===== config.mk =====
export PLATFORM = asap7
export DESIGN_NAME = fetch_stage
export DESIGN_NICKNAME = d
export VERILOG_FILES = /design/src/rtl/fetch_stage.sv
export SDC_FILE = /design/constraint.sdc
export NUM_CORES = 1
export LEC_CHECK = 0
export BUFFER_PORTS_ARGS = -buffer_cell BUFx2_ASAP7_75t_R
export CORE_UTILIZATION = 45
export CORNER = TC
export CTS_CLUSTER_DIAMETER = 30
export DETAILED_ROUTE_END_ITERATION = 10
export GPL_ROUTABILITY_DRIVEN = 0
export GPL_TIMING_DRIVEN = 0
export PLACE_DENSITY = 0.71
export SYNTH_ARGS = -nofsm -noshare
export SYNTH_HDL_FRONTEND = slang
export SYNTH_SLANG_ARGS = --single-unit
export TNS_END_PERCENT = 1

===== constraint.sdc =====
# times in ps, capacitances in fF
create_clock -name clock -period 640 [get_ports clock]
set_clock_uncertainty 20 [all_clocks]
set_input_delay 96 -clock clock [delete_from_list [all_inputs] [get_ports clock]]
set_output_delay 96 -clock clock [all_outputs]
set_load 1 [all_outputs]

===== src/rtl/fetch_stage.sv =====
// IF stage plus IF/ID register: PC, instruction-memory address, next-PC select.
// Latency: instruction at pc reaches ID_* one edge later; no delay slot.
// Stall holds PC and IF/ID; branch/jump/flush insert a NOP bubble.
module fetch_stage #(
    parameter logic [31:0] RESET_PC = 32'h0000_3000,
    parameter int          IM_AW    = 10,
    parameter logic [31:0] NOP      = 32'h0000_0000
) (
    input  logic             clock,
    input  logic             reset,
    input  logic             stall,
    input  logic             flush,
    input  logic             br_taken,
    input  logic [31:0]      br_target,
    input  logic             jump,
    input  logic [31:0]      jump_target,
    output logic [IM_AW-1:0] imem_addr,
    input  logic [31:0]      imem_rdata,
    output logic [31:0]      ID_pc,
    output logic [31:0]      ID_instruction,
    output logic             ID_valid,
    output logic [31:0]      fetch_count
);

    logic [31:0] pc;
    logic [31:0] pc_next;
    logic [31:0] pc_off;
    logic        jump_eff;
    logic        bubble;
    logic        load;
    logic        unused_bits;

    // IM is indexed relative to RESET_PC; out-of-range PCs alias by truncation
    assign pc_off      = pc - RESET_PC;
    assign imem_addr   = pc_off[IM_AW+1:2];
    assign unused_bits = ^{pc_off[31:IM_AW+2], pc_off[1:0], br_target[1:0], jump_target[1:0]};

    always_comb begin
        jump_eff = jump & ~stall;
        bubble   = br_taken | flush | jump_eff;
        load     = ~bubble & ~stall;
        pc_next  = pc + 32'd4;
        if (br_taken) begin
            pc_next = {br_target[31:2], 2'b00};
        end else if (jump_eff) begin
            pc_next = {jump_target[31:2], 2'b00};
        end else if (stall) begin
            pc_next = pc;
        end
    end

    always_ff @(posedge clock or posedge reset) begin
        if (reset) begin
            pc             <= RESET_PC;
            ID_pc          <= 32'd0;
            ID_instruction <= NOP;
            ID_valid       <= 1'b0;
            fetch_count    <= 32'd0;
        end else begin
            pc <= pc_next;
            if (bubble) begin
                ID_instruction <= NOP;
                ID_valid       <= 1'b0;
                ID_pc          <= pc;
            end else if (load) begin
                ID_instruction <= imem_rdata;
                ID_valid       <= 1'b1;
                ID_pc          <= pc;
                fetch_count    <= fetch_count + 32'd1;
            end
        end
    end

endmodule

==> impl_metrics.py, run 1 <==
metrics = {
    "logic_synthesis": {
        "syn-mean-instance-area_sq_um": 0.142,
        "yosysSeqAreaShare_pct": 48.3,
        "synth_cell_type_count": 30,
        "postSynth.topFlopCell": "DFFASRHQNx1",
        "synthesis.area_sq_um": 98.1,
        "synth-warning-count": 1,
        "synth.ff_latch_count": 125,
        "synth_cells": 691,
        "async_flop_share_pct": 100,
    },
    "cts": {
        "tritoncts_clock_tree": "done",
        "holdBufCountCts": 0,
        "worst_skew_pair.late_latency_ps": 87,
        "clkSlewWorstSetupHoldPaths_ps": 16,
        "max-clock-path-buffers": 2,
        "postCtsResizedCells": 0,
        "clock_tree.root_cell": "BUFx4",
        "cts_post_setup_buffers_inserted": 0,
        "clock_sinks": 125,
        "cts_max_level": 4,
        "cts-buffers-inserted": 17,
    },
    "floorplan": {
        "num_rows": 54,
        "die_height_um": 16.8,
        "floorplan.die_area_sq_um": 281,
        "starting_density_pct": 45.8,
        "floorplan_core_area_sq_um": 214,
        "die_x_um": 16.8,
        "io_pins": 209,
    },
    "timing": {
        "timing_worst_slew_pin_value_ps": 105,
        "max_freq_mhz": 2680,
        "final-max-slew-violation-count": 0,
        "setup_total_negative_slack_ps": 0,
        "slew_headroom_pct": 67.0,
        "post-route-worst-setup-slack_ps": 267,
        "grt_setup_unrepaired": "no",
        "timing.final.setup_violations": 0,
        "finalWorstPathRequiredPeriod_ps": 373,
        "hold_viol_final": 0,
        "hold-worst-slack_ps": 8.38,
        "finalCritPeriodShare_pct": 58.3,
    },
    "hold_path": {
        "hold_path.class": "in2async",
    },
    "place": {
        "io_buffers": 200,
        "pre_cts_slack_ps": 241,
        "dp_hpwl_um": 1920,
    },
    "critical_path": {
        "worst_ep_required_time_ps": 685,
        "worst_ep_arrival_time_ps": 418,
        "setup.worst_path.end_class": "register",
        "critical_path_peak_fanout": 10,
        "setup.worst_path.start_class": "register",
        "critPathKind": "reg2reg",
    },
    "drt": {
        "postRouteAntennaNets": 0,
        "avgViaCountPerCell": 6.82,
        "route.detailed.wl_per_inst_um": 2.12,
        "drt_iter0_drc": 182,
        "drt_pre_antenna_iters": 4,
        "drt_wl_total_um": 2460,
        "route.vias.total": 7899,
        "route.detailed.drc": 0,
    },
    "final_layout": {
        "antenna_diode_count": 0,
        "filler_cell_count": 1220,
        "design.final.nets": 1139,
        "area_of_the_multi_input_gates_sq_um": 40.7,
        "area_growth_pct": 30.4,
        "area.sequential_sq_um": 47.4,
        "post_route_cells_drive_above_1_share_pct": 38.6,
        "post-route-util_pct": 59.7,
    },
    "pwr": {
        "power_density_nw_per_um2": 4510,
        "cellLeakagePower_nw": 91.2,
        "ir_drop_uv": 1700,
    },
    "grt": {
        "grt-ovfl-total": 0,
        "via_count_of_the_first_global_routing_pass": 7194,
        "grt_pass1_wl_um": 3760,
        "grt_max_degree": 47,
        "globalRouteTotalUtil_pct": 10.6,
    },
    "run_status": {
        "run_status": "completed",
    },
    "flow_run": {
        "drv.max_cap_violation_count": 0,
    },
}
==> state kept, by name (all words and copies together) (netlist names) <==
signal          flops
ID_instruction     32
pc                 30
ID_pc              30
ID_valid            1
fetch_count        32
==> final timing paths <==
path,from,to,slack (ps),cells past startpoint
worst min-delay path,reset,ID_pc[18],8,2
max in group asynchronous,reset,pc[12],482,3
min in group clock,imem_rdata[4],ID_instruction[4],11,2
worst max register to register,pc[2],pc[23],267,7
worst min register to register,ID_valid,ID_valid,50,2
worst max-delay path,pc[2],pc[23],267,7
==> routing by layer <==
layer	wire length, um	share of wire (%)	GRT usage (%)	up-vias
M1	-	-	-	2904
M2	906	37	25.1	4260
M3	1130	46	20.0	623
M4	314	13	4.07	112
M5	100	4.1	3.24	0
M6	0	0	0	0
M7	0	0	0	-
==> cell usage after synthesis (17+ instances only) <==
library cell / count / area share (%)
AND2x2: 17 / 1.5
OR3x1: 42 / 3.7
OAI21x1: 21 / 2.5
AO32x1: 32 / 3.8
AO221x1: 23 / 3.4
INVx1: 129 / 5.8
OR4x1: 19 / 2.0
OA21x2: 53 / 5.5
BUFx2: 49 / 3.6
AO21x1: 62 / 5.5
DFFASRHQNx1: 125 / 48
AND3x1: 32 / 2.9
XNOR2x2: 26 / 4.3
==> area by class of cell <==
| class | instances | area share [%] |
|---|---|---|
| sequential | 125 | 37.0 |
| multi-input combinational | 380 | 31.8 |
| clock inverter | 12 | 1.47 |
| tap | 108 | 2.46 |
| inverter | 129 | 4.44 |
| clock buffer | 20 | 3.01 |
| buffer | 55 | 3.34 |
| tie | 127 | 4.34 |
| timing repair buffer | 202 | 12.1 |
==> through the flow <==
stage	power, mW	cell area (sq um)	std cells
3_5_place_dp	0.337	122	1126
4_1_cts	0.580	128	1158
5_1_grt	0.595	128	1158
2_1_floorplan	0.295	104	816
6_report	0.577	128	1158
3_3_place_gp	0.336	121	1124
==> cells in the final DEF (no fill, tap or decap), types with 2 or more instances in the layout <==
cell type	instances
AND2x2	17
AND3x1	32
AND4x1	3
AO21x1	62
AO221x1	23
AO32x1	32
AOI21x1	2
BUFx10	18
BUFx2	250
BUFx24	2
BUFx3	3
BUFx6f	3
CKINVDCx6p67	2
DFFASRHQNx1	125
INVx1	128
INVx4	5
INVx5	2
INVx6	2
NAND2x1	7
NOR2x1	5
NOR3x1	3
OA211x2	3
OA21x2	53
OAI21x1	21
OR2x2	13
OR3x1	42
OR4x1	19
OR5x1	5
TIEHIx1	125
TIELOx1	2
XNOR2x1	8
XNOR2x2	26
==> where the power goes <==
| group | internal [mW] | total [mW] | switching (mW) |
|---|---|---|---|
| Clock | 0.135 | 0.244 | 0.109 |
| Sequential | 0.190 | 0.205 | 0.0153 |
| Combinational | 0.0657 | 0.128 | 0.0622 |
==> critical path: stages, from the launching register on <==
cell	delay [ps]
DFFASRHQNx1	76
OR5x1	58
OR4x1	53
BUFx2	40
BUFx3	38
OAI21x1	18
AO21x1	22
AO221x1	25
==> kinds of logic after synthesis <==
family,Yosys count,share of synthesized area (%)
simple gates,146,13.7
compound gates,199,21.9
other cells,2,0.0892
xor+xnor,35,5.84
buf+inv,184,10.1
flops,125,48.3
Power figures use the tool's default switching activity.
==> run 2, diff against run 1 <==
==> constraint.sdc (replaced) <==
# times in ps, capacitances in fF
create_clock -name clock -period 368 [get_ports clock]
set_clock_uncertainty 20 [all_clocks]
set_input_delay 55.2 -clock clock [delete_from_list [all_inputs] [get_ports clock]]
set_output_delay 55.2 -clock clock [all_outputs]
set_load 1 [all_outputs]
==> impl_metrics.py, run 2 (same netlist as run 1, synthesis figures left out) <==
metrics = {
    "drt": {
        "drt_iter0_drc": 234,
        "postRouteAntennaNets": 0,
        "route.detailed.wl_per_inst_um": 2.02,
        "route.detailed.drc": 0,
        "avgViaCountPerCell": 6.62,
        "route.vias.total": 8635,
        "drt_pre_antenna_iters": 4,
        "drt_wl_total_um": 2630,
    },
    "cts": {
        "cts-buffers-inserted": 17,
        "clock_sinks": 125,
        "max-clock-path-buffers": 2,
        "clock_tree.root_cell": "BUFx4",
        "tritoncts_clock_tree": "done",
        "worst_skew_pair.late_latency_ps": 86,
        "cts_max_level": 4,
        "clkSlewWorstSetupHoldPaths_ps": 15,
    },
    "final_layout": {
        "finish.instance_area_sq_um": 139,
        "area_growth_pct": 41.4,
        "largest_registers": "ID_instruction (32), fetch_count (32)",
        "layout.cells.most_common_list": "392 x BUFx2, 128 x INVx1, 125 x DFFASRHQNx1, 125 x TIEHIx1, 62 x AO21x1",
        "layout_commonest_cell": "BUFx2",
        "design.final.nets": 1286,
        "antenna_diode_count": 0,
        "layout.cells.non_filler": 1305,
        "post_route_cells_drive_above_1_share_pct": 46.1,
    },
    "floorplan": {
        "io_pins": 209,
        "floorplan_core_area_sq_um": 214,
        "starting_density_pct": 45.8,
        "floorplan.die_area_sq_um": 281,
        "die_height_um": 16.8,
        "num_rows": 54,
        "die_x_um": 16.8,
    },
    "timing": {
        "slew_headroom_pct": 67.8,
        "hold_viol_final": 0,
        "grt_setup_unrepaired": "no",
        "hold-worst-slack_ps": 3.16,
        "final-max-slew-violation-count": 0,
        "timing_worst_slew_pin_value_ps": 103,
        "post-route-worst-setup-slack_ps": 7.23,
        "timing.final.setup_violations": 0,
        "finalCritPeriodShare_pct": 98.0,
        "finalWorstPathRequiredPeriod_ps": 361,
        "max_freq_mhz": 2770,
    },
    "critical_path": {
        "critical_path_peak_fanout": 10,
        "worst_ep_arrival_time_ps": 402,
        "critPathKind": "reg2reg",
        "setup.worst_path.end_class": "register",
        "worst_ep_required_time_ps": 409,
        "setup.worst_path.start_class": "register",
    },
    "pwr": {
        "power_density_nw_per_um2": 7420,
        "ir_drop_uv": 3190,
        "cellLeakagePower_nw": 102,
    },
    "flow_run": {
        "drv.max_cap_violation_count": 0,
    },
    "place": {
        "dp_hpwl_um": 1920,
        "post_place_cell_area_sq_um": 122,
        "io_buffers": 200,
        "dpl.cell_count": 1126,
        "pre_cts_slack_ps": -3.10,
    },
    "grt": {
        "via_count_of_the_first_global_routing_pass": 7888,
        "grt-ovfl-total": 0,
        "grt_pass1_wl_um": 4020,
        "grt_max_degree": 57,
        "globalRouteTotalUtil_pct": 11.2,
    },
    "run_status": {
        "run_status": "completed",
    },
    "hold_path": {
        "hold_path.class": "in2reg",
    },
}
-- run 2: cell types whose count changed in the layout (fill, tap and decap cells not counted) --
cell          change
INVx6             -1
CKINVDCx6p67      -2
INVx4             -2
CKINVDCx5p33      +2
BUFx3             +3
BUFx4f            +1
BUFx2           +142
INVx5             +2
INVx3             +2
-- run 2: final timing paths --
| check | cells after the start | slack [ps] | to | start |
|---|---|---|---|---|
| max reg2reg | 7 | 7 | pc[23] | pc[9] |
| min reg2reg | 2 | 50 | fetch_count[22] | fetch_count[22] |
| min | 4 | 3 | pc[3] | jump_target[3] |
| max | 7 | 7 | pc[23] | pc[9] |
| max in group asynchronous | 5 | 261 | pc[12] | reset |
| min in group asynchronous | 5 | 15 | ID_pc[26] | reset |
-- run 2: timing repair --
item                                    CTS  global route
gates resized for setup                   1             1
hold buffers                            139             5
setup buffers                             2             1
endpoints found under the hold margin    80             5
pin swaps                                 0             2
endpoints found under the setup margin    8            11
-- run 2: worst max-delay path: stages (launching register included) --
cell and delay (ps):
DFFASRHQNx1 75, OR4x1 53, OR4x1 53, BUFx3 35, BUFx4f 32, OAI21x1 16, AO21x1 22, AO221x1 25
-- run 2: power by group --
part	leakage, nW	switching [mW]	total, mW	internal (mW)
registers	20.5	0.0259	0.357	0.331
logic	73.9	0.118	0.255	0.137
clock network	7.17	0.186	0.418	0.232
total	102	0.330	1.03	0.700
-- run 2: through the flow --
step	utilization (%)	TNS, ps	total power, mW
6_report	64.8	0	1.03
5_1_grt	64.8	0	1.06
4_1_cts	64.5	0	1.03
3_5_place_dp	57.1	-7.62	0.587
3_3_place_gp	56.7	-56.8	0.582
2_1_floorplan	-	0	0.512
-- run 2: per-layer routing --
metal	wire, um	global-route usage, %	part of all wire (%)	vias up
M6	0	0	0	0
M4	325	3.71	12	112
M7	0	0	0	-
M1	-	-	-	3198
M2	973	27.0	37	4632
M3	1240	21.6	47	693
M5	88	2.88	3.3	0
-- run 2: layout make-up --
| type | instances | area [sq um] |
|---|---|---|
| Buffer | 55 | 4.32 |
| Timing Repair Buffer | 349 | 26.2 |
| Multi-Input combinational cell | 380 | 40.7 |
| Clock inverter | 13 | 1.88 |
| Clock buffer | 19 | 3.78 |
| Inverter | 129 | 5.69 |
| Tap cell | 108 | 3.15 |
| Tie cell | 127 | 5.55 |
| Sequential cell | 125 | 47.4 |
| Fill cell | 1200 | 75.5 |
==> run 3, diff against run 2 <==
--- a/config.mk
+++ b/config.mk
@@ -5,14 +5,13 @@
 export SDC_FILE = /design/constraint.sdc
 export NUM_CORES = 1
 export LEC_CHECK = 0
-export BUFFER_PORTS_ARGS = -buffer_cell BUFx2_ASAP7_75t_R
 export CORE_UTILIZATION = 45
 export CORNER = TC
 export CTS_CLUSTER_DIAMETER = 30
 export DETAILED_ROUTE_END_ITERATION = 10
+export DONT_BUFFER_PORTS = 1
 export GPL_ROUTABILITY_DRIVEN = 0
 export GPL_TIMING_DRIVEN = 0
-export PLACE_DENSITY = 0.71
 export SYNTH_ARGS = -nofsm -noshare
 export SYNTH_HDL_FRONTEND = slang
 export SYNTH_SLANG_ARGS = --single-unit
==> impl_metrics.py, run 3 (same netlist as run 1, synthesis figures left out) <==
metrics = {
    "floorplan": {
        "io_pins": 209,
        "num_rows": 54,
        "die_x_um": 16.8,
        "floorplan.die_area_sq_um": 281,
        "floorplan_core_area_sq_um": 214,
        "die_height_um": 16.8,
        "starting_density_pct": 45.8,
    },
    "pwr": {
        "cellLeakagePower_nw": 92.7,
        "switchingPower_uw": 305,
        "ir_drop_uv": 2790,
        "power_density_nw_per_um2": 7760,
        "power.sequential.fraction_pct": 35.4,
        "power.internal_uw": 701,
        "logic_pwr_share_pct": 22.3,
        "power.share.clock_pct": 42.2,
        "swShare_pct": 30.3,
    },
    "final_layout": {
        "antenna_diode_count": 0,
        "largest_registers": "ID_instruction (32), fetch_count (32)",
        "post_route_cells_drive_above_1_share_pct": 40.3,
        "layout_commonest_cell": "BUFx2",
        "finish.instance_area_sq_um": 130,
        "layout.cells.most_common_list": "276 x BUFx2, 128 x INVx1, 125 x DFFASRHQNx1, 125 x TIEHIx1, 62 x AO21x1",
        "filler_cell_count": 1149,
        "design.final.nets": 1169,
        "area_growth_pct": 32.2,
        "area_of_the_multi_input_gates_sq_um": 40.7,
        "area.sequential_sq_um": 47.4,
    },
    "drt": {
        "drt_pre_antenna_iters": 4,
        "route.detailed.wl_per_inst_um": 2.21,
        "route.detailed.drc": 0,
        "drt_iter0_drc": 173,
        "postRouteAntennaNets": 0,
        "route.vias.total": 8101,
        "drt_wl_total_um": 2620,
        "avgViaCountPerCell": 6.82,
    },
    "critical_path": {
        "worst_ep_arrival_time_ps": 408,
        "worst-r2r-cell-count": 7,
        "timing.reg2reg.setup_slack_ps": 2,
        "timing.critical_path.cells": "OR5x1, OR4x1, BUFx6f, BUFx3, OAI21x1, AO21x1, AO221x1",
        "setup.worst_path.start_class": "register",
        "setup.worst_path.end_class": "register",
        "cpLargestDelayFamily": "simple AND/OR/NAND/NOR gates",
        "critical_path_peak_fanout": 10,
        "slowest_delay_ps": 70,
        "r2r-end": "pc[18]",
        "path_buf_inv": 2,
        "critPathKind": "reg2reg",
        "worst_ep_required_time_ps": 410,
        "crit_slowest_cell": "DFFASRHQNx1",
        "regToRegStartpoint": "pc[4]",
    },
    "cts": {
        "worst_skew_pair.late_latency_ps": 86,
        "clock_tree.root_cell": "BUFx4",
        "max-clock-path-buffers": 2,
        "cts-buffers-inserted": 17,
        "tritoncts_clock_tree": "done",
        "clkSlewWorstSetupHoldPaths_ps": 15,
        "clock_sinks": 125,
        "cts_max_level": 4,
    },
    "grt": {
        "grt_pass1_wl_um": 3970,
        "grt_max_degree": 59,
        "globalRouteTotalUtil_pct": 11.2,
        "via_count_of_the_first_global_routing_pass": 7586,
        "grt-ovfl-total": 0,
    },
    "timing": {
        "max_freq_mhz": 2730,
        "timing_worst_slew_pin_value_ps": 110,
        "hold-worst-slack_ps": 2.29,
        "final-max-slew-violation-count": 0,
        "finalCritPeriodShare_pct": 99.4,
        "grt_setup_unrepaired": "no",
        "hold_viol_final": 0,
        "slew_headroom_pct": 65.5,
        "finalWorstPathRequiredPeriod_ps": 366,
        "timing.final.setup_violations": 0,
    },
    "place": {
        "post_place_cell_area_sq_um": 108,
        "dp_hpwl_um": 1880,
        "io_buffers": 0,
    },
    "flow_run": {
        "drv.max_cap_violation_count": 0,
    },
    "hold_path": {
        "hold_path.class": "in2reg",
        "timing.hold.worst.start": "imem_rdata[28]",
        "hold-path-cell-count": 4,
        "timing.hold.worst_endpoint": "ID_instruction[28]",
    },
    "run_status": {
        "run_status": "completed",
    },
}
-- run 3: cell count changes in the layout (fill, tap and decap cells not counted) --
| cell | before | now |
|---|---|---|
| BUFx4f | 1 | 0 |
| BUFx3 | 6 | 7 |
| BUFx8 | 0 | 2 |
| BUFx6f | 3 | 4 |
| INVx6 | 1 | 0 |
| CKINVDCx5p33 | 3 | 0 |
| BUFx2 | 392 | 276 |
| BUFx10 | 18 | 19 |
| INVx5 | 4 | 0 |
| INVx4 | 3 | 5 |
| INVx3 | 3 | 4 |
-- run 3: worst register-to-register path: cells and delay by family, from the launching register on --
family	cells	stage delay, ps
compound gates	3	71
buf+inv	2	65
simple gates	2	119
flops	1	70
-- run 3: through the flow --
stage	cells	TNS [ps]	power [mW]	worst slack, ps	util [%]
after floorplan	816	0	0.512	29.1	-
after global placement	924	-45.6	0.537	-14.4	49.8
after detailed placement	926	-21.5	0.542	-5.28	50.3
after CTS	1154	0	1.00	3.08	59.4
after global routing	1188	0	1.04	0.587	60.5
final	1188	0	1.01	2.23	60.5
-- run 3: how the worst max path moves through the flow --
stage	start	end	slack, ps	cells past startpoint
global route	pc[4]	pc[18]	0.6	7
floorplan	pc[3]	pc[18]	29	7
detailed placement	pc[2]	pc[21]	-5	7
CTS	pc[4]	pc[18]	3	7
finish	pc[4]	pc[18]	2	7
global placement	reset	pc[12]	-14	1
-- run 3: power by group through the flow --
stage	Sequential (mW)	Clock [mW]	Combinational (mW)
2_1_floorplan	0.360	0	0.151
6_report	0.356	0.425	0.225
5_1_grt	0.358	0.442	0.236
4_1_cts	0.356	0.429	0.217
3_5_place_dp	0.363	0	0.178
3_3_place_gp	0.364	0	0.173
-- run 3: area by class of cell --
cell class / instances / share of cell area, %
multi-input combinational: 380 / 31.4
clock buffer: 24 / 3.45
tap: 108 / 2.43
inverter: 129 / 4.39
buffer: 55 / 3.35
clock inverter: 8 / 0.495
tie: 127 / 4.28
timing repair buffer: 232 / 13.7
sequential: 125 / 36.5
-- run 3: routing by layer --
| metal | wire [um] | GRT usage, % |
|---|---|---|
| M7 | 0 | 0 |
| M6 | 0 | 0 |
| M5 | 110 | 3.17 |
| M4 | 310 | 4.44 |
| M3 | 1310 | 23.0 |
| M2 | 886 | 24.0 |
-- run 3: repair_timing --
item                                    CTS  global route
endpoints found under the setup margin    8             8
setup buffers                             3             1
endpoints found under the hold margin   188            22
gates resized for setup                   1             1
pin swaps                                 0             1
hold buffers                            193            33
